File: config.mk
export PLATFORM = asap7
export DESIGN_NAME = pulse_train_gen_flat
export DESIGN_NICKNAME = d
export VERILOG_FILES = /design/src/rtl/pulse_gen_pkg.sv /design/src/rtl/pulse_train_gen_if.sv /design/src/rtl/pulse_cycle_counter.sv /design/src/rtl/pulse_train_gen.sv /design/src/flat_wrapper.sv
export SDC_FILE = /design/constraint.sdc
export NUM_CORES = 1
export LEC_CHECK = 0
export ABC_AREA = 1
export BUFFER_PORTS_ARGS = -buffer_cell BUFx2_ASAP7_75t_R
export CORE_MARGIN = 1.5
export CORE_UTILIZATION = 50
export CORNER = BC
export CTS_CLUSTER_DIAMETER = 8
export CTS_CLUSTER_SIZE = 10
export DETAILED_ROUTE_END_ITERATION = 10
export PLACE_DENSITY = 0.7
export REMOVE_ABC_BUFFERS = 1
export SLEW_MARGIN = 0
export SYNTH_ARGS = -nofsm -noshare
export SYNTH_HDL_FRONTEND = slang
export SYNTH_HIERARCHICAL = 1
export SYNTH_MINIMUM_KEEP_SIZE = 0
export SYNTH_SLANG_ARGS = --single-unit
File: constraint.sdc
# times in ps, capacitances in fF
create_clock -name clk_Signal -period 400 [get_ports clk_Signal]
set_input_delay 20 -clock clk_Signal [delete_from_list [all_inputs] [get_ports clk_Signal]]
set_output_delay 20 -clock clk_Signal [all_outputs]
set_load 1 [all_outputs]
File: src/rtl/pulse_gen_pkg.sv
// pulse_gen_pkg
// Shared definitions for the pulse train generator: the controller state
// enumeration and the default counter width.
package pulse_gen_pkg;

    // Default width of the Period, Width and Pulse_Count fields and counters.
    localparam int unsigned CNT_W_DEFAULT = 8;

    typedef enum logic [1:0] {
        IDLE = 2'd0,
        RUN  = 2'd1,
        FIN  = 2'd2
    } state_e;

endpackage

File: src/rtl/pulse_train_gen_if.sv
// pulse_train_gen_if
// Control and output bundle of the pulse train generator.
//   Start       : one-cycle request to begin a train (sampled in IDLE only)
//   Stop        : abort request, effective in any state
//   Period      : cycles per pulse period
//   Width       : high cycles per period
//   Pulse_Count : number of periods in the train
//   Signal_Out  : registered pulse train
//   Busy        : high while a train is being generated
//   Done        : one-cycle pulse on normal completion
// master = requester side, slave = generator side.
interface pulse_train_gen_if
    import pulse_gen_pkg::*;
#(
    parameter int unsigned CNT_W = CNT_W_DEFAULT
) ();

    logic             Start;
    logic             Stop;
    logic [CNT_W-1:0] Period;
    logic [CNT_W-1:0] Width;
    logic [CNT_W-1:0] Pulse_Count;
    logic             Signal_Out;
    logic             Busy;
    logic             Done;

    modport master (
        output Start, Stop, Period, Width, Pulse_Count,
        input  Signal_Out, Busy, Done
    );

    modport slave (
        input  Start, Stop, Period, Width, Pulse_Count,
        output Signal_Out, Busy, Done
    );

endinterface

File: src/rtl/pulse_cycle_counter.sv
// pulse_cycle_counter
// CNT_W-bit up-counter that returns to 0 after reaching a terminal value.
//   clk_Signal : clock, rising edge
//   Rst        : asynchronous active-low reset
//   i_clr      : synchronous clear, overrides enable
//   i_en       : count enable
//   i_term     : terminal value; the count after i_term is 0
//   o_count    : current count
//   o_wrap     : high in the enabled cycle whose count equals i_term
module pulse_cycle_counter
    import pulse_gen_pkg::*;
#(
    parameter int unsigned CNT_W = CNT_W_DEFAULT
) (
    input  logic             clk_Signal,
    input  logic             Rst,
    input  logic             i_clr,
    input  logic             i_en,
    input  logic [CNT_W-1:0] i_term,
    output logic [CNT_W-1:0] o_count,
    output logic             o_wrap
);

    logic [CNT_W-1:0] r_count;

    assign o_wrap  = i_en && (r_count == i_term);
    assign o_count = r_count;

    always_ff @(posedge clk_Signal or negedge Rst) begin
        if (!Rst) begin
            r_count <= '0;
        end else if (i_clr) begin
            r_count <= '0;
        end else if (i_en) begin
            r_count <= o_wrap ? '0 : r_count + CNT_W'(1);
        end
    end

endmodule

File: src/rtl/pulse_train_gen.sv
// pulse_train_gen
// Generates Pulse_Count periods of Period cycles each; every period starts
// with min(Width, Period) high cycles. Parameters are latched on an accepted
// Start so later input changes do not disturb a running train.
//   clk_Signal : clock, rising edge
//   Rst        : asynchronous active-low reset
//   bus        : slave side of pulse_train_gen_if (Start/Stop/Period/Width/
//                Pulse_Count in; Signal_Out/Busy/Done out, all registered)
module pulse_train_gen
    import pulse_gen_pkg::*;
#(
    parameter int unsigned CNT_W = CNT_W_DEFAULT
) (
    input  logic                     clk_Signal,
    input  logic                     Rst,
    pulse_train_gen_if.slave         bus
);

    state_e           r_state;
    state_e           w_state_next;

    logic [CNT_W-1:0] r_period;
    logic [CNT_W-1:0] r_width;
    logic [CNT_W-1:0] r_count;
    logic             w_load;

    logic             r_sig_out;
    logic             r_busy;
    logic             r_done;
    logic             w_sig_next;
    logic             w_busy_next;
    logic             w_done_next;

    logic             w_cnt_clr;
    logic             w_run;
    logic [CNT_W-1:0] w_phase_cnt;
    logic             w_phase_wrap;
    logic [CNT_W-1:0] w_phase_next;
    logic [CNT_W-1:0] w_period_cnt_unused;
    logic             w_period_wrap;

    assign w_run     = (r_state == RUN);
    // Counters only move in RUN; everywhere else they are held at zero so a
    // train always starts from phase 0, period 0.
    assign w_cnt_clr = !w_run || bus.Stop;

    pulse_cycle_counter #(
        .CNT_W (CNT_W)
    ) u_phase_cnt (
        .clk_Signal (clk_Signal),
        .Rst        (Rst),
        .i_clr      (w_cnt_clr),
        .i_en       (w_run),
        .i_term     (r_period - CNT_W'(1)),
        .o_count    (w_phase_cnt),
        .o_wrap     (w_phase_wrap)
    );

    pulse_cycle_counter #(
        .CNT_W (CNT_W)
    ) u_period_cnt (
        .clk_Signal (clk_Signal),
        .Rst        (Rst),
        .i_clr      (w_cnt_clr),
        .i_en       (w_phase_wrap),
        .i_term     (r_count - CNT_W'(1)),
        .o_count    (w_period_cnt_unused),
        .o_wrap     (w_period_wrap)
    );

    // Phase value of the next cycle; the output register is loaded with the
    // level for that phase so Signal_Out stays a pure flop.
    assign w_phase_next = w_phase_wrap ? '0 : w_phase_cnt + CNT_W'(1);

    always_comb begin
        w_state_next = r_state;
        w_load       = 1'b0;
        w_sig_next   = 1'b0;
        w_busy_next  = 1'b0;
        w_done_next  = 1'b0;
        unique case (r_state)
            IDLE: begin
                if (bus.Start && !bus.Stop) begin
                    w_load = 1'b1;
                    if ((bus.Period != '0) && (bus.Pulse_Count != '0)) begin
                        w_state_next = RUN;
                        w_busy_next  = 1'b1;
                        w_sig_next   = (bus.Width != '0);
                    end else begin
                        w_state_next = FIN;
                        w_done_next  = 1'b1;
                    end
                end
            end
            RUN: begin
                if (bus.Stop) begin
                    w_state_next = IDLE;
                end else if (w_period_wrap) begin
                    w_state_next = FIN;
                    w_done_next  = 1'b1;
                end else begin
                    w_busy_next = 1'b1;
                    // Phase is always < Period here, so this is p < min(W, P).
                    w_sig_next  = (w_phase_next < r_width);
                end
            end
            FIN: begin
                w_state_next = IDLE;
            end
            default: begin
                w_state_next = IDLE;
            end
        endcase
    end

    always_ff @(posedge clk_Signal or negedge Rst) begin
        if (!Rst) begin
            r_state   <= IDLE;
            r_sig_out <= 1'b0;
            r_busy    <= 1'b0;
            r_done    <= 1'b0;
        end else begin
            r_state   <= w_state_next;
            r_sig_out <= w_sig_next;
            r_busy    <= w_busy_next;
            r_done    <= w_done_next;
        end
    end

    always_ff @(posedge clk_Signal or negedge Rst) begin
        if (!Rst) begin
            r_period <= '0;
            r_width  <= '0;
            r_count  <= '0;
        end else if (w_load) begin
            r_period <= bus.Period;
            r_width  <= bus.Width;
            r_count  <= bus.Pulse_Count;
        end
    end

    assign bus.Signal_Out = r_sig_out;
    assign bus.Busy       = r_busy;
    assign bus.Done       = r_done;

endmodule

File: src/flat_wrapper.sv
// flat-port wrapper written by rule: the top's interface ports become plain ports
module pulse_train_gen_flat import pulse_gen_pkg::*;
#(
    parameter int unsigned CNT_W = CNT_W_DEFAULT
)
  (clk_Signal, Rst, bus_Start, bus_Stop, bus_Period, bus_Width, bus_Pulse_Count, bus_Signal_Out, bus_Busy, bus_Done);
  pulse_train_gen_if #(.CNT_W(CNT_W)) bus_i ();
  input  logic clk_Signal;
  input  logic Rst;
  input wire logic [$bits(bus_i.Start)-1:0] bus_Start;
  input wire logic [$bits(bus_i.Stop)-1:0] bus_Stop;
  input wire logic [$bits(bus_i.Period)-1:0] bus_Period;
  input wire logic [$bits(bus_i.Width)-1:0] bus_Width;
  input wire logic [$bits(bus_i.Pulse_Count)-1:0] bus_Pulse_Count;
  output wire logic [$bits(bus_i.Signal_Out)-1:0] bus_Signal_Out;
  output wire logic [$bits(bus_i.Busy)-1:0] bus_Busy;
  output wire logic [$bits(bus_i.Done)-1:0] bus_Done;
  assign bus_i.Start = bus_Start;
  assign bus_i.Stop = bus_Stop;
  assign bus_i.Period = bus_Period;
  assign bus_i.Width = bus_Width;
  assign bus_i.Pulse_Count = bus_Pulse_Count;
  assign bus_Signal_Out = bus_i.Signal_Out;
  assign bus_Busy = bus_i.Busy;
  assign bus_Done = bus_i.Done;
  pulse_train_gen #(.CNT_W(CNT_W)) u_core (.clk_Signal(clk_Signal), .Rst(Rst), .bus(bus_i));
endmodule
File: asap7_excerpts/config.mk
# Excerpt of asap7/config.mk
# The design's config.mk overrides what is set with ?=.
export DONT_USE_CELLS          = *x1p*_ASAP7* *xp*_ASAP7*
export DONT_USE_CELLS          += SDF* ICG*
export MIN_ROUTING_LAYER       ?= M2
export MIN_CLK_ROUTING_LAYER   ?= M4
export MAX_ROUTING_LAYER       ?= M7
File: asap7_excerpts/tech.lef
# Excerpt of asap7/lef/asap7_tech_1x_201209.lef
LAYER M1
  TYPE ROUTING ;
  DIRECTION VERTICAL ;
  PITCH 0.036 ;
  WIDTH 0.018 ;
END M1
LAYER M2
  TYPE ROUTING ;
  DIRECTION HORIZONTAL ;
  WIDTH 0.018 ;
  PITCH 0.045 0.036 ;
END M2
LAYER M3
  TYPE ROUTING ;
  DIRECTION VERTICAL ;
  PITCH 0.036 ;
  WIDTH 0.018 ;
END M3
LAYER M4
  TYPE ROUTING ;
  DIRECTION HORIZONTAL ;
  PITCH 0.048 ;
  WIDTH 0.024 ;
END M4
LAYER M5
  TYPE ROUTING ;
  DIRECTION VERTICAL ;
  PITCH 0.048 ;
  WIDTH 0.024 ;
END M5
LAYER M6
  TYPE ROUTING ;
  DIRECTION HORIZONTAL ;
  PITCH 0.064 ;
  WIDTH 0.032 ;
END M6
LAYER M7
  TYPE ROUTING ;
  DIRECTION VERTICAL ;
  PITCH 0.064 ;
  WIDTH 0.032 ;
  TYPE ROUTING ;
  DIRECTION VERTICAL ;
END M7
# Excerpt of asap7/lef/asap7sc7p5t_28_R_1x_220121a.lef
SITE asap7sc7p5t
  CLASS CORE ;
  SIZE 0.054 BY 0.270 ;
END asap7sc7p5t
File: asap7_excerpts/setRC.tcl
# Excerpt of asap7/setRC.tcl
# Resistance in kohm and capacitance in fF, per um of wire. Final timing uses extracted values instead.
set_layer_rc -layer M2 -resistance 4.62311E-02 -capacitance 1.84542E-01
set_layer_rc -layer M3 -resistance 3.63251E-02 -capacitance 1.53955E-01
set_layer_rc -layer M4 -resistance 2.03083E-02 -capacitance 1.89434E-01
set_layer_rc -layer M5 -resistance 1.93005E-02 -capacitance 1.71593E-01
set_layer_rc -layer M6 -resistance 1.18619E-02 -capacitance 1.76146E-01
set_layer_rc -layer M7 -resistance 1.25311E-02 -capacitance 1.47030E-01
set_wire_rc -signal -resistance 3.23151E-02 -capacitance 1.73323E-01
set_wire_rc -clock -resistance 5.13971E-02 -capacitance 1.44549E-01
File: asap7_excerpts/cells.lib
/* Excerpt of the cell library that the flow read, with its values unchanged. It holds, for a
   selection of cell families, the type with the most instances after synthesis of run 1. Some cells
   of the worst setup path after layout of run 1 are included. Delay tables are given for some arcs
   of that path. All files have the units and conditions of the first. Everything else is left out.
   */
/* asap7/lib/NLDM/asap7sc7p5t_INVBUF_RVT_FF_nldm_220122.lib.gz */
library (asap7sc7p5t_INVBUF_RVT_FF_nldm_211120) {
  delay_model : table_lookup;
  capacitive_load_unit (1,ff);
  leakage_power_unit : "1pW";
  time_unit : "1ps";
  voltage_unit : "1V";
  nom_temperature : 0;
  nom_voltage : 0.77;
  operating_conditions (PVT_0P77V_0C) {
    process : 1;
    temperature : 0;
    voltage : 0.77;
  }
  lu_table_template (delay_template_7x7_x1) {
    variable_1 : input_net_transition;
    variable_2 : total_output_net_capacitance;
  }
  cell (INVx1_ASAP7_75t_R) {
    area : 0.04374;
    leakage_power () {
      value : 32.6162;
    }
    pin (Y) {
      direction : output;
      function : "!A";
      timing () {
        related_pin : "A";
        timing_sense : negative_unate;
        timing_type : combinational;
        cell_rise (delay_template_7x7_x1) {
          index_1 ("5, 10, 20, 40, 80, 160, 320");
          index_2 ("0.72, 1.44, 2.88, 5.76, 11.52, 23.04, 46.08");
          values ( \
            "5.14806, 7.10554, 10.9386, 18.4988, 33.611, 63.8098, 124.057", \
            "6.61307, 8.77241, 12.5882, 20.1878, 35.2695, 65.3812, 125.717", \
            "8.68634, 11.5546, 16.0743, 23.6779, 38.7117, 68.7532, 129.057", \
            "11.5826, 15.3862, 21.4407, 30.6086, 45.8807, 76.0423, 136.01", \
            "15.5679, 20.7902, 28.861, 41.2033, 59.6935, 89.9615, 149.886", \
            "21.3729, 28.3053, 39.0587, 55.8996, 80.5968, 117.616, 178.899", \
            "30.1036, 39.2435, 53.6985, 75.924, 109.691, 159.007, 233.942" \
          );
        }
      }
    }
    pin (A) {
      direction : input;
      capacitance : 0.683716;
    }
  }
}
/* asap7/lib/NLDM/asap7sc7p5t_SIMPLE_RVT_FF_nldm_211120.lib.gz */
library (asap7sc7p5t_SIMPLE_RVT_FF_nldm_250407) {
  lu_table_template (delay_template_7x7) {
    variable_1 : input_net_transition;
    variable_2 : total_output_net_capacitance;
  }
  cell (NAND2x1_ASAP7_75t_R) {
    area : 0.08748;
    pin (Y) {
      direction : output;
      function : "(!A) + (!B)";
      timing () {
        related_pin : "A";
        timing_sense : negative_unate;
        timing_type : combinational;
        cell_fall (delay_template_7x7) {
          index_1 ("5, 10, 20, 40, 80, 160, 320");
          index_2 ("0.72, 1.44, 2.88, 5.76, 11.52, 23.04, 46.08");
          values ( \
            "5.66927, 7.16922, 10.1039, 15.9125, 27.5107, 50.6501, 96.9405", \
            "6.52672, 8.19198, 11.166, 17.006, 28.6087, 51.7564, 98.1068", \
            "7.63134, 9.55224, 12.9468, 19.0134, 30.6546, 53.8143, 100.117", \
            "8.94421, 11.3913, 15.4823, 22.4075, 34.6387, 57.8623, 104.193", \
            "9.953, 13.2663, 18.6856, 27.2252, 41.2865, 65.868, 112.31", \
            "9.6086, 14.2916, 21.6946, 33.1222, 50.7565, 79.1378, 128.274", \
            "6.20106, 12.6839, 22.9249, 38.5928, 61.92, 97.5273, 154.559" \
          );
        }
      }
    }
    pin (A) {
      direction : input;
      capacitance : 1.07898;
    }
    pin (B) {
      direction : input;
      capacitance : 1.08055;
    }
  }
  cell (NOR2x1_ASAP7_75t_R) {
    area : 0.08748;
    cell_leakage_power : 45.8729;
    leakage_power () {
      value : 45.8729;
    }
    pin (Y) {
      direction : output;
      function : "(!A * !B)";
    }
    pin (A) {
      direction : input;
      capacitance : 1.08944;
    }
    pin (B) {
      direction : input;
      capacitance : 1.10419;
    }
  }
  cell (NOR3x1_ASAP7_75t_R) {
    area : 0.16038;
    pin (Y) {
      direction : output;
      function : "(!A * !B * !C)";
      timing () {
        related_pin : "A";
        timing_sense : negative_unate;
        timing_type : combinational;
        cell_rise (delay_template_7x7) {
          index_1 ("5, 10, 20, 40, 80, 160, 320");
          index_2 ("0.72, 1.44, 2.88, 5.76, 11.52, 23.04, 46.08");
          values ( \
            "6.5491, 8.56408, 12.4378, 19.9998, 34.9844, 64.8903, 124.518", \
            "7.87921, 9.92119, 13.8058, 21.4021, 36.4334, 66.3029, 125.986", \
            "9.55968, 12.2477, 16.7024, 24.3232, 39.3542, 69.2684, 128.99", \
            "11.7696, 15.2238, 20.8781, 30.1026, 45.3081, 75.283, 134.99", \
            "14.5459, 18.9811, 26.3959, 38.2301, 56.8136, 87.3586, 147.068", \
            "18.1054, 23.7526, 33.2829, 48.5728, 72.8269, 110.281, 171.413", \
            "22.2067, 29.6078, 41.7849, 61.4368, 92.863, 141.954, 217.339" \
          );
        }
      }
    }
    pin (A) {
      direction : input;
      capacitance : 1.43523;
    }
    pin (B) {
      direction : input;
      capacitance : 1.39649;
    }
    pin (C) {
      direction : input;
      capacitance : 1.3572;
    }
  }
}
/* asap7/lib/NLDM/asap7sc7p5t_SEQ_RVT_FF_nldm_220123.lib */
library (asap7sc7p5t_SEQ_RVT_FF_nldm_220123) {
  cell (DFFASRHQNx1_ASAP7_75t_R) {
    area : 0.37908;
    leakage_power () {
      value : 190.671;
    }
    pin (QN) {
      direction : output;
      function : "IQN";
    }
    pin (CLK) {
      direction : input;
      capacitance : 0.503152;
    }
    pin (D) {
      direction : input;
      capacitance : 0.623429;
    }
    pin (RESETN) {
      direction : input;
      capacitance : 0.802909;
    }
    pin (SETN) {
      direction : input;
      capacitance : 1.16446;
    }
    ff (IQN,IQNN) {
      clear : "!SETN";
      clocked_on : "CLK";
      next_state : "!D";
      preset : "!RESETN";
    }
  }
}
### Use of the excerpt's cells after synthesis of run 1

Instances and area:

| cell | number | total area (µm²) |
|---|---|---|
| NOR2x1 | 69 | 6.036 |
| INVx1 | 46 | 2.012 |
| DFFASRHQNx1 | 45 | 17.059 |
| NAND2x1 | 31 | 2.712 |
| NOR3x1 | 7 | 1.123 |
| types not in the excerpt (31) | 186 | 21.141 |
| total | 384 | 50.082 |

### Cell delays on the worst setup path of the routed design of run 1

Loads are pin plus wire capacitance. Wire resistance can move a delay away from a plain table lookup.

| start of the path | value |
|---|---|
| path kind | register to register |
| launch clock arrival | 42.4 ps |

Arcs:

| cell | arc | edges | wire delay to the input (ps) | input transition (ps) | load capacitance (fF) | cell delay (ps) |
|---|---|---|---|---|---|---|
| DFFASRHQNx1 | CLK->QN | rise->rise | 0.0 | 32.9 | 4.34 | 57.8 |
| AND3x1 | B->Y | rise->rise | 0.5 | 37.2 | 3.04 | 29.5 |
| AND3x1 | A->Y | rise->rise | 0.3 | 23.4 | 3.18 | 28.2 |
| AND3x1 | A->Y | rise->rise | 0.2 | 24.0 | 1.06 | 21.7 |
| XNOR2x2 | B->Y | rise->fall | 0.1 | 11.4 | 2.36 | 27.6 |
| NAND2x1 | B->Y | fall->rise | 0.1 | 11.2 | 2.99 | 14.4 |
| OAI21x1 | B->Y | rise->fall | 0.3 | 26.7 | 0.84 | 10.9 |
| OR4x1 | C->Y | fall->fall | 0.1 | 12.6 | 1.62 | 29.7 |
| NOR3x1 | A->Y | fall->rise | 0.2 | 14.9 | 2.10 | 12.9 |
| BUFx3 | A->Y | rise->rise | 0.1 | 19.4 | 9.07 | 22.6 |
| NOR2x1 | A->Y | rise->fall | 1.4 | 22.9 | 3.31 | 18.5 |
| INVx1 | A->Y | fall->rise | 0.4 | 25.7 | 2.34 | 15.7 |
| NAND2x1 | A->Y | rise->fall | 0.2 | 20.3 | 3.33 | 13.8 |
| NOR2x1 | B->Y | fall->rise | 0.2 | 20.0 | 0.99 | 10.1 |
| XOR2x2 | A->Y | rise->fall | 0.1 | 14.7 | 2.34 | 23.3 |
| NOR2x2 | B->Y | fall->rise | 0.2 | 11.6 | 0.79 | 6.8 |

| at the end point | value |
|---|---|
| arrival | 390.3 ps |
| required time | 429.7 ps |
| setup slack | 39.4 ps |

==> metrics, run 1 <==
highest clock rate 2.77 GHz; HP Class in -> async; routing usage on M3 13.5%; Final setup viols 0; GRT busiest layer M2; detailed-router iteration count before antenna repair 4; final WL 863 microns; 1st-iter DRT viols 79; largest net degree at the start of global routing 54; pwr/cell area 8310 mW/mm^2; max_slew headroom 46.0%; grt M2 use 14.9%; crit path kind reg -> reg; outcome finished with violations; # resized after CTS 0; Clock Latency Late Sink 43 ps; Final Skew 4.92 ps; TNS Setup 0 ps; wire per inst 1.50 microns; WL M2 358 microns; IO Pins 31; min cycle time layout 361 ps; cts bufs inserted 5; number of global-route vias before repair 3,349; clk buf depth 2; DRC 0; Max FO, Critical Path 7; Synth Instances 383; # rows 36; layout cell share with drive strength beyond 1 30.4%; Sequential cell area 17.1 sq um; multi-input logic area 29.3 sq um; WP data required 430 ps; Root Driver BUFx2; unrepaired setup endpoints after global routing no; startpoint types flop; gpl congestion 0.552; CTS clk-pin slew, worst paths 33 ps; antenna-violating nets left 0; leakage 0.0304 uW; via count 3,420; H-tree depth 2; DR WL M4 55 microns; M3 routed WL 428 microns; first-pass GRT wire length 1470 microns; Slew Viols, Final 0; crit end category flop; Die Y 13.0 microns; Filler cells 579; Die X 13.0 microns; CTS tree done; Syn. warnings 35; Tightest Pin Transition 173 ps; HPWL after DPL 672 microns; Post-Syn Area 50.0 sq um; Critical Path AT 390 ps; Syn Area/Cell 0.131 sq um; Core Footprint 97.1 sq um; NumNets Final 531; clock sinks 45; Final Hold Vio Count 10; Die Footprint 169 sq um; hold slack -11.3 ps; Worst VDD drop 2.23 mV; crit share post-route 90.2%; IO Port Bufs 30; post-DR vias/cell 5.94; GRT Util Overall 6.59%; Final Util 61.5%; gr ovfl total 0; failing checks negative hold slack; Max-Cap Viols 0; # diodes 0; area grow syn2layout 19.3%; routing usage on M4 2.05%; Starting Density 51.5%
[power by group]
part / switching, uW / leakage, uW / total [uW] / internal [uW]
logic: 113 / 0.0251 / 227 / 113
clock network: 62.8 / 0.000413 / 85.5 / 22.8
registers: 32.4 / 0.00489 / 184 / 151
total: 208 / 0.0304 / 496 / 288
[registers in the layout, indices dropped and copies added, names as in the netlist]
signal                       cells
u_core/r_width                   8
u_core/bus.Busy                  1
u_core/u_phase_cnt/o_count       8
u_core/r_count                   8
u_core/r_state                   2
u_core/r_period                  8
u_core/bus.Signal_Out            1
u_core/bus.Done                  1
u_core/u_period_cnt/o_count      8
[worst max-delay path, cell delays in order, from the launching register on]
cell	delay, ps
DFFASRHQNx1	58
AND3x1	29
AND3x1	28
AND3x1	22
XNOR2x2	28
NAND2x1	14
OAI21x1	11
OR4x1	30
NOR3x1	13
BUFx3	23
NOR2x1	19
INVx1	16
NAND2x1	14
NOR2x1	10
XOR2x2	23
NOR2x2	7
[metal layers]
metal | vias to the layer above | part of all wire [%]
M1 | 1418 | -
M2 | 1867 | 41
M3 | 110 | 50
M4 | 25 | 6.4
M5 | 0 | 2.3
M6 | 0 | 0
M7 | - | 0
[layout make-up]
cell class	count	area share, %
well taps	72	3.52
tie cells	45	3.30
inverters	54	4.30
repair buffers	82	10.1
clock inverters	3	0.440
clock buffers	5	0.611
flip-flops and latches	45	28.6
multi-input cells	270	49.2
[worst paths after layout]
check	from	to	slack (ps)	cells after the start
max	u_core/r_period[1]	u_core/u_period_cnt/o_count[6]	39	15
min	Rst	u_core/r_width[2]	-11	1
max reg2reg	u_core/r_period[1]	u_core/u_period_cnt/o_count[6]	39	15
min reg2reg	u_core/r_width[2]	u_core/r_width[2]	56	2
max in group asynchronous	Rst	u_core/u_phase_cnt/o_count[2]	360	1
min in group clk_Signal	bus_Stop	u_core/r_state[1]	9	4
[repair_timing]
| action | in CTS | in global routing |
|---|---|---|
| setup buffers | 0 | 0 |
| hold buffers | 49 | 0 |
| endpoints found under the hold margin | 26 | 0 |
[cells in the final DEF (no fill, tap or decap), types with 9 or more instances in the layout]
cell         instances
AND2x2              15
AND3x1               9
AO21x1              35
AOI21x1             17
BUFx2               84
DFFASRHQNx1         45
INVx1               45
NAND2x1             31
NAND3x1              9
NOR2x1              69
OAI21x1             20
TIEHIx1             45
XNOR2x2             12
XOR2x2              10
[metrics by stage]
stage	hold slack, ps	setup slack, ps	instance area, sq um	std cells	power, uW
after global placement	35.9	53.5	55.5	519	401
final	-11.3	39.4	59.7	576	496
after detailed placement	36.4	46.9	55.5	519	404
after CTS	1.61	40.9	59.7	576	498
after global routing	2.60	25.8	59.7	576	515
after floorplan	3.10	20.2	50.9	414	375
No activity file was read; power rests on OpenSTA's default activity.
==> run 2, diff against run 1 <==
==> constraint.sdc (replaced) <==
# times in ps, capacitances in fF
create_clock -name clk_Signal -period 440 [get_ports clk_Signal]
set_input_delay 22 -clock clk_Signal [delete_from_list [all_inputs] [get_ports clk_Signal]]
set_output_delay 22 -clock clk_Signal [all_outputs]
set_load 1 [all_outputs]
==> run 2 against run 1 <==
- the run now ends clean
- wire length is 2.1% lower
- global-route usage shrank 0.32 points
- combinational power shrank 11%
- core utilization is 0.53 points lower
- cell area down 0.85%
- worst setup slack better by 29 ps
- die area unchanged
- power decreased by 7.1%
- critical path type unchanged
- largest power group unchanged
==> metrics, run 2 (same netlist as run 1, synthesis figures left out) <==
outcome completed (was finished with violations); max incr delay on CP 68 ps (was 58 ps); HPWL after DPL 658 microns (was 672 microns); Max-Cap Viols 0 (unchanged); slowest CP cell DFFASRHQNx1 (unchanged); via count 3,378 (was 3,420); clock sinks 45 (unchanged); most frequent cells in the layout BUFx2 (76), NOR2x1 (69), INVx1 (45), DFFASRHQNx1 (45), TIEHIx1 (45) (was BUFx2 (84), NOR2x1 (69), INVx1 (45), DFFASRHQNx1 (45), TIEHIx1 (45)); wire per inst 1.49 microns (was 1.50 microns); Root Driver BUFx2 (unchanged); fin area 59.2 sq um (was 59.7 sq um); Max FO, Critical Path 7 (unchanged); largest net degree at the start of global routing 54 (unchanged); 1st-iter DRT viols 73 (was 79); detailed-router iteration count before antenna repair 3 (was 4); clk buf depth 2 (unchanged); cts bufs inserted 5 (unchanged); crit path kind reg -> reg (unchanged); unrepaired setup endpoints after global routing no (unchanged); multi-input logic area 29.3 sq um (unchanged); crit share post-route 84.4% (was 90.2%); CP top delay family simple AND/OR/NAND/NOR gates (unchanged); Core Footprint 97.1 sq um (unchanged); Final setup viols 0 (unchanged); min cycle time layout 371 ps (was 361 ps); Clock Latency Late Sink 44 ps (was 43 ps); Final Skew 5.82 ps (was 4.92 ps); Top cell by count, worst path AND3x1 (unchanged); leakage 0.0301 uW (was 0.0304 uW); HP Class in -> reg (was in -> async); area grow syn2layout 18.3% (was 19.3%); DR WL M4 52 microns (was 55 microns); M3 routed WL 409 microns (was 428 microns); crit end category flop (unchanged); NumNets Final 522 (was 531); Setup Buffers After CTS 0 (unchanged); crit path cell chain AND3x1 > AND3x1 > AND3x1 > XNOR2x2 > NAND2x1 > OAI21x1 > OR4x1 > NOR3x1 > BUFx3 > NOR2x1 > INVx1 > NAND2x1 > NOR2x1 > XOR2x2 > NOR2x2 (unchanged); IO Pins 31 (unchanged); Die Footprint 169 sq um (unchanged); WL M2 362 microns (was 358 microns); Slew Viols, Final 0 (unchanged); Critical Path AT 401 ps (was 390 ps); Worst VDD drop 2.14 mV (was 2.23 mV); Starting Density 51.5% (unchanged); gr ovfl total 0 (unchanged); final WL 845 microns (was 863 microns); first-pass GRT wire length 1400 microns (was 1470 microns); placed cell area 55.4 sq um (was 55.5 sq um); max_slew headroom 52.5% (was 46.0%); DRC 0 (unchanged); highest clock rate 2.69 GHz (was 2.77 GHz); layout cell share with drive strength beyond 1 29.1% (was 30.4%); # diodes 0 (unchanged); H-tree depth 2 (unchanged); CTS clk-pin slew, worst paths 33 ps (about the same); TNS Setup 0 ps (unchanged); antenna-violating nets left 0 (unchanged); post-DR vias/cell 5.96 (was 5.94); CTS tree done (unchanged); Sequential cell area 17.1 sq um (unchanged); Critical path buffers and inverters 2 (unchanged); GRT Util Overall 6.28% (was 6.59%); IO Port Bufs 30 (unchanged); pwr/cell area 7780 mW/mm^2 (was 8310 mW/mm^2); # rows 36 (unchanged); Die Y 13.0 microns (unchanged); Filler cells 536 (was 579); WP data required 469 ps (was 430 ps); Die X 13.0 microns (unchanged); Final Hold Vio Count 0 (was 10); most common cell after layout, fill and taps aside BUFx2 (unchanged); Tightest Pin Transition 152 ps (was 173 ps); startpoint types flop (unchanged); number of global-route vias before repair 3,101 (was 3,349); gpl congestion 0.546 (was 0.552)
[run 2: cell types whose count changed in the layout (fill, tap and decap cells not counted)]
cell	change
BUFx2	-8
BUFx12	+1
BUFx3	-1
INVx3	-1
[run 2: area by class of cell]
type	count	area share (%)
Multi-Input combinational cell	270	49.6
Sequential cell	45	28.8
Timing Repair Buffer	73	9.04
Clock inverter	2	0.320
Clock buffer	6	1.01
Tap cell	72	3.55
Tie cell	45	3.33
Inverter	54	4.34
[run 2: tightest hold or removal path, stage by stage]
cell and delay [ps]:
BUFx2 10, BUFx2 13, AO21x1 14
[run 2: path summary, 6_finish.rpt]
check,start,slack (ps),cells after the start,to
max,u_core/r_period[0],69,15,u_core/u_period_cnt/o_count[6]
min,bus_Width[2],2,3,u_core/r_width[2]
max in group asynchronous,Rst,403,1,u_core/r_period[3]
min reg2reg,u_core/r_width[2],55,2,u_core/r_width[2]
max reg2reg,u_core/r_period[0],69,15,u_core/u_period_cnt/o_count[6]
min in group asynchronous,Rst,2,1,u_core/r_width[0]
[run 2: per-stage QoR]
step	instances	hold slack, ps	worst slack [ps]	total power, uW	utilization, %
final	567	1.86	68.6	461	60.9
after global routing	567	0.199	55.3	478	60.9
after CTS	555	0.0795	68.4	460	60.0
after detailed placement	518	38.0	74.6	366	57.1
after global placement	518	38.0	80.0	364	57.1
after floorplan	414	5.10	60.2	341	-
[run 2: layer usage]
layer  global-route usage, %  vias up  share of wire (%)
M1                         -     1400                  -
M2                      15.3     1842                 43
M3                      12.1      119                 48
M4                      1.79       17                6.2
M5                      1.52        0                2.6
M6                         0        0                  0
M7                         0        -                  0
[run 2: what timing repair did]
| action | 4_1_cts | 5_1_grt |
|---|---|---|
| hold endpoints to repair | 25 | 12 |
| hold buffers | 29 | 12 |
| resized for setup | 0 | 0 |
| setup endpoints to repair | 0 | 0 |
[run 2: where the power goes]
group          leakage [uW]  switching (uW)  internal [uW]
Sequential          0.00489            30.9            138
Combinational        0.0247            99.8            101
Clock              0.000593            56.3           34.8
Total                0.0301             187            274
==> run 3, diff against run 2 <==
--- a/config.mk
+++ b/config.mk
@@ -13,7 +13,7 @@
 export CTS_CLUSTER_DIAMETER = 8
 export CTS_CLUSTER_SIZE = 10
 export DETAILED_ROUTE_END_ITERATION = 10
-export PLACE_DENSITY = 0.7
+export PLACE_DENSITY = 0.73
 export REMOVE_ABC_BUFFERS = 1
 export SLEW_MARGIN = 0
 export SYNTH_ARGS = -nofsm -noshare
==> constraint.sdc (replaced) <==
# times in ps, capacitances in fF
create_clock -name clk_Signal -period 303 [get_ports clk_Signal]
set_input_delay 15.15 -clock clk_Signal [delete_from_list [all_inputs] [get_ports clk_Signal]]
set_output_delay 15.15 -clock clk_Signal [all_outputs]
set_load 1 [all_outputs]
==> run 3 against run 2 <==
- the flow now finishes with violations (negative setup slack)
- power up 51%
- final cell count increased by 6.7%
- critical path type unchanged
- clock skew up 0.84 ps
- sequential power is 40% higher
- combinational power grew 67%
- worst hold slack better by 1.2 ps
- clock-buffer cell count down 1
==> metrics, run 3 (same netlist as run 1, synthesis figures left out) <==
M3 routed WL 459 microns (was 409 microns); final worst setup slack -14.7 ps (was 68.6 ps); unrepaired setup endpoints after global routing yes (was no); via count 3,606 (was 3,378); first-pass GRT wire length 1490 microns (was 1400 microns); CP top delay family simple AND/OR/NAND/NOR gates (unchanged); WP data required 333 ps (was 469 ps); Starting Density 51.5% (unchanged); layout cell share with drive strength beyond 1 35.6% (was 29.1%); sequential share of power 34.0% (was 36.6%); Critical path buffers and inverters 1 (was 2); detailed-router iteration count before antenna repair 4 (was 3); crit path kind reg -> reg (unchanged); H-tree depth 2 (unchanged); hold slack 3.09 ps (was 1.86 ps); Final setup viols 13 (was 0); antenna-violating nets left 0 (unchanged); crit share post-route 105% (was 84.4%); Switching Share 41.6% (was 40.6%); Clock Latency Late Sink 45 ps (was 44 ps); fin area 63.2 sq um (was 59.2 sq um); DRC 0 (unchanged); gr ovfl total 0 (unchanged); DR WL M4 71 microns (was 52 microns); CTS tree done (unchanged); max_slew headroom 52.9% (was 52.5%); Die Y 13.0 microns (unchanged); 1st-iter DRT viols 64 (was 73); Internal 407 uW (was 274 uW); Clk pwr share 17.8% (was 19.8%); gpl congestion 0.548 (was 0.546); Final Util 65.0% (was 60.9%); Final Hold Vio Count 0 (unchanged); IO Pins 31 (unchanged); Root Driver BUFx2 (unchanged); cts bufs inserted 5 (unchanged); Core Footprint 97.1 sq um (unchanged); crit path cell chain AND3x1 > AND3x1 > AND3x1 > XNOR2x2 > NAND2x2 > OAI21x1 > OR4x1 > NOR3x1 > INVx2 > AND2x4 > AOI21x1 > NOR2x1 > AOI21x1 > NAND2x1 > AOI21x1 > NOR3x1 > OAI21x1 (was AND3x1 > AND3x1 > AND3x1 > XNOR2x2 > NAND2x1 > OAI21x1 > OR4x1 > NOR3x1 > BUFx3 > NOR2x1 > INVx1 > NAND2x1 > NOR2x1 > XOR2x2 > NOR2x2); Filler cells 536 (unchanged); leakage 0.0341 uW (was 0.0301 uW); failing checks negative setup slack; Max FO, Critical Path 3 (was 7); most common cell after layout, fill and taps aside BUFx2 (unchanged); CTS clk-pin slew, worst paths 41 ps (was 33 ps); pwr/cell area 11,000 mW/mm^2 (was 7780 mW/mm^2); largest net degree at the start of global routing 54 (unchanged); # diodes 0 (unchanged); final WL 900 microns (was 845 microns); overall power 697 uW (was 461 uW); Critical Path AT 348 ps (was 401 ps); IO Port Bufs 30 (unchanged); Worst VDD drop 3.51 mV (was 2.14 mV); Die X 13.0 microns (unchanged); max incr delay on CP 49 ps (was 68 ps); number of global-route vias before repair 3,351 (was 3,101); HPWL after DPL 669 microns (was 658 microns); TNS Setup -97.6 ps (was 0 ps); area grow syn2layout 26.2% (was 18.3%); Sw Pwr 290 uW (was 187 uW); Final Skew 6.66 ps (was 5.82 ps); highest clock rate 3.15 GHz (was 2.69 GHz); NumNets Final 560 (was 522); startpoint types flop (unchanged); # rows 36 (unchanged); placed cell area 57.2 sq um (was 55.4 sq um); Tightest Pin Transition 151 ps (was 152 ps); crit end category flop (unchanged); min cycle time layout 318 ps (was 371 ps); wire per inst 1.49 microns (about the same); Slew Viols, Final 0 (unchanged); post-DR vias/cell 5.96 (about the same); most frequent cells in the layout BUFx2 (89), NOR2x1 (67), DFFASRHQNx1 (45), TIEHIx1 (45), INVx1 (43) (was BUFx2 (76), NOR2x1 (69), INVx1 (45), DFFASRHQNx1 (45), TIEHIx1 (45)); Die Footprint 169 sq um (unchanged); Max-Cap Viols 0 (unchanged); combinational share of power 48.3% (was 43.6%); HP Class in -> reg (unchanged); outcome finished with violations (was completed); clock sinks 45 (unchanged); GRT Util Overall 6.69% (was 6.28%); WL M2 357 microns (was 362 microns); slowest CP cell DFFASRHQNx1 (unchanged); clk buf depth 2 (unchanged)
==> run 3: what timing repair did <==
action,in CTS,in global routing
hold endpoints to repair,48,4
resized for setup,8,5
hold buffers,50,4
pin swaps,14,9
cloned,0,0
setup buffers,2,3
endpoints found under the setup margin,13,13
==> run 3: cell type report <==
| class | count | area, sq um | area share [%] |
|---|---|---|---|
| inverters | 54 | 2.61 | 4.13 |
| multi-input cells | 270 | 29.8 | 47.1 |
| clock inverters | 3 | 0.554 | 0.877 |
| repair buffers | 111 | 8.75 | 13.9 |
| tie cells | 45 | 1.97 | 3.12 |
| well taps | 72 | 2.10 | 3.32 |
| clock buffers | 5 | 0.365 | 0.577 |
| flip-flops and latches | 45 | 17.1 | 27.0 |
==> run 3: layer usage <==
layer	track usage (%)	vias up	share of wire, %
M1	-	1476	-
M2	14.8	1969	40
M3	14.4	150	51
M4	2.12	11	7.9
M5	1.05	0	1.2
M6	0	0	0
M7	0	-	0
==> run 3: power groups by stage <==
stage,Clock [uW],Sequential (uW),Combinational [uW]
6_report,124,237,336
2_1_floorplan,0,244,251
3_3_place_gp,0,241,308
5_1_grt,132,239,351
4_1_cts,125,237,331
3_5_place_dp,0,242,311
==> run 3: worst paths after layout <==
kind,slack (ps),startpoint,to,depth (start not counted)
setup / recovery,-15,u_core/r_period[0],u_core/bus.Signal_Out,17
hold / removal,3,bus_Period[7],u_core/r_period[7],4
setup reg to reg,-15,u_core/r_period[0],u_core/bus.Signal_Out,17
hold reg to reg,56,u_core/r_width[2],u_core/r_width[2],2
max in group asynchronous,267,Rst,u_core/u_period_cnt/o_count[7],2
min in group asynchronous,6,Rst,u_core/r_width[0],2
==> run 3: per-stage QoR <==
step | worst slack [ps] | std cells
global route | -26.7 | 605
global placement | -10.6 | 538
detailed placement | -15.4 | 538
finish | -14.7 | 605
CTS | -19.7 | 598
floorplan | -76.8 | 414
==> run 3: tightest hold or removal path, delay by kind of cell <==
kind | cells | cell delay (ps)
AOI/OAI and AO/OA | 1 | 14
buffers and inverters | 3 | 36
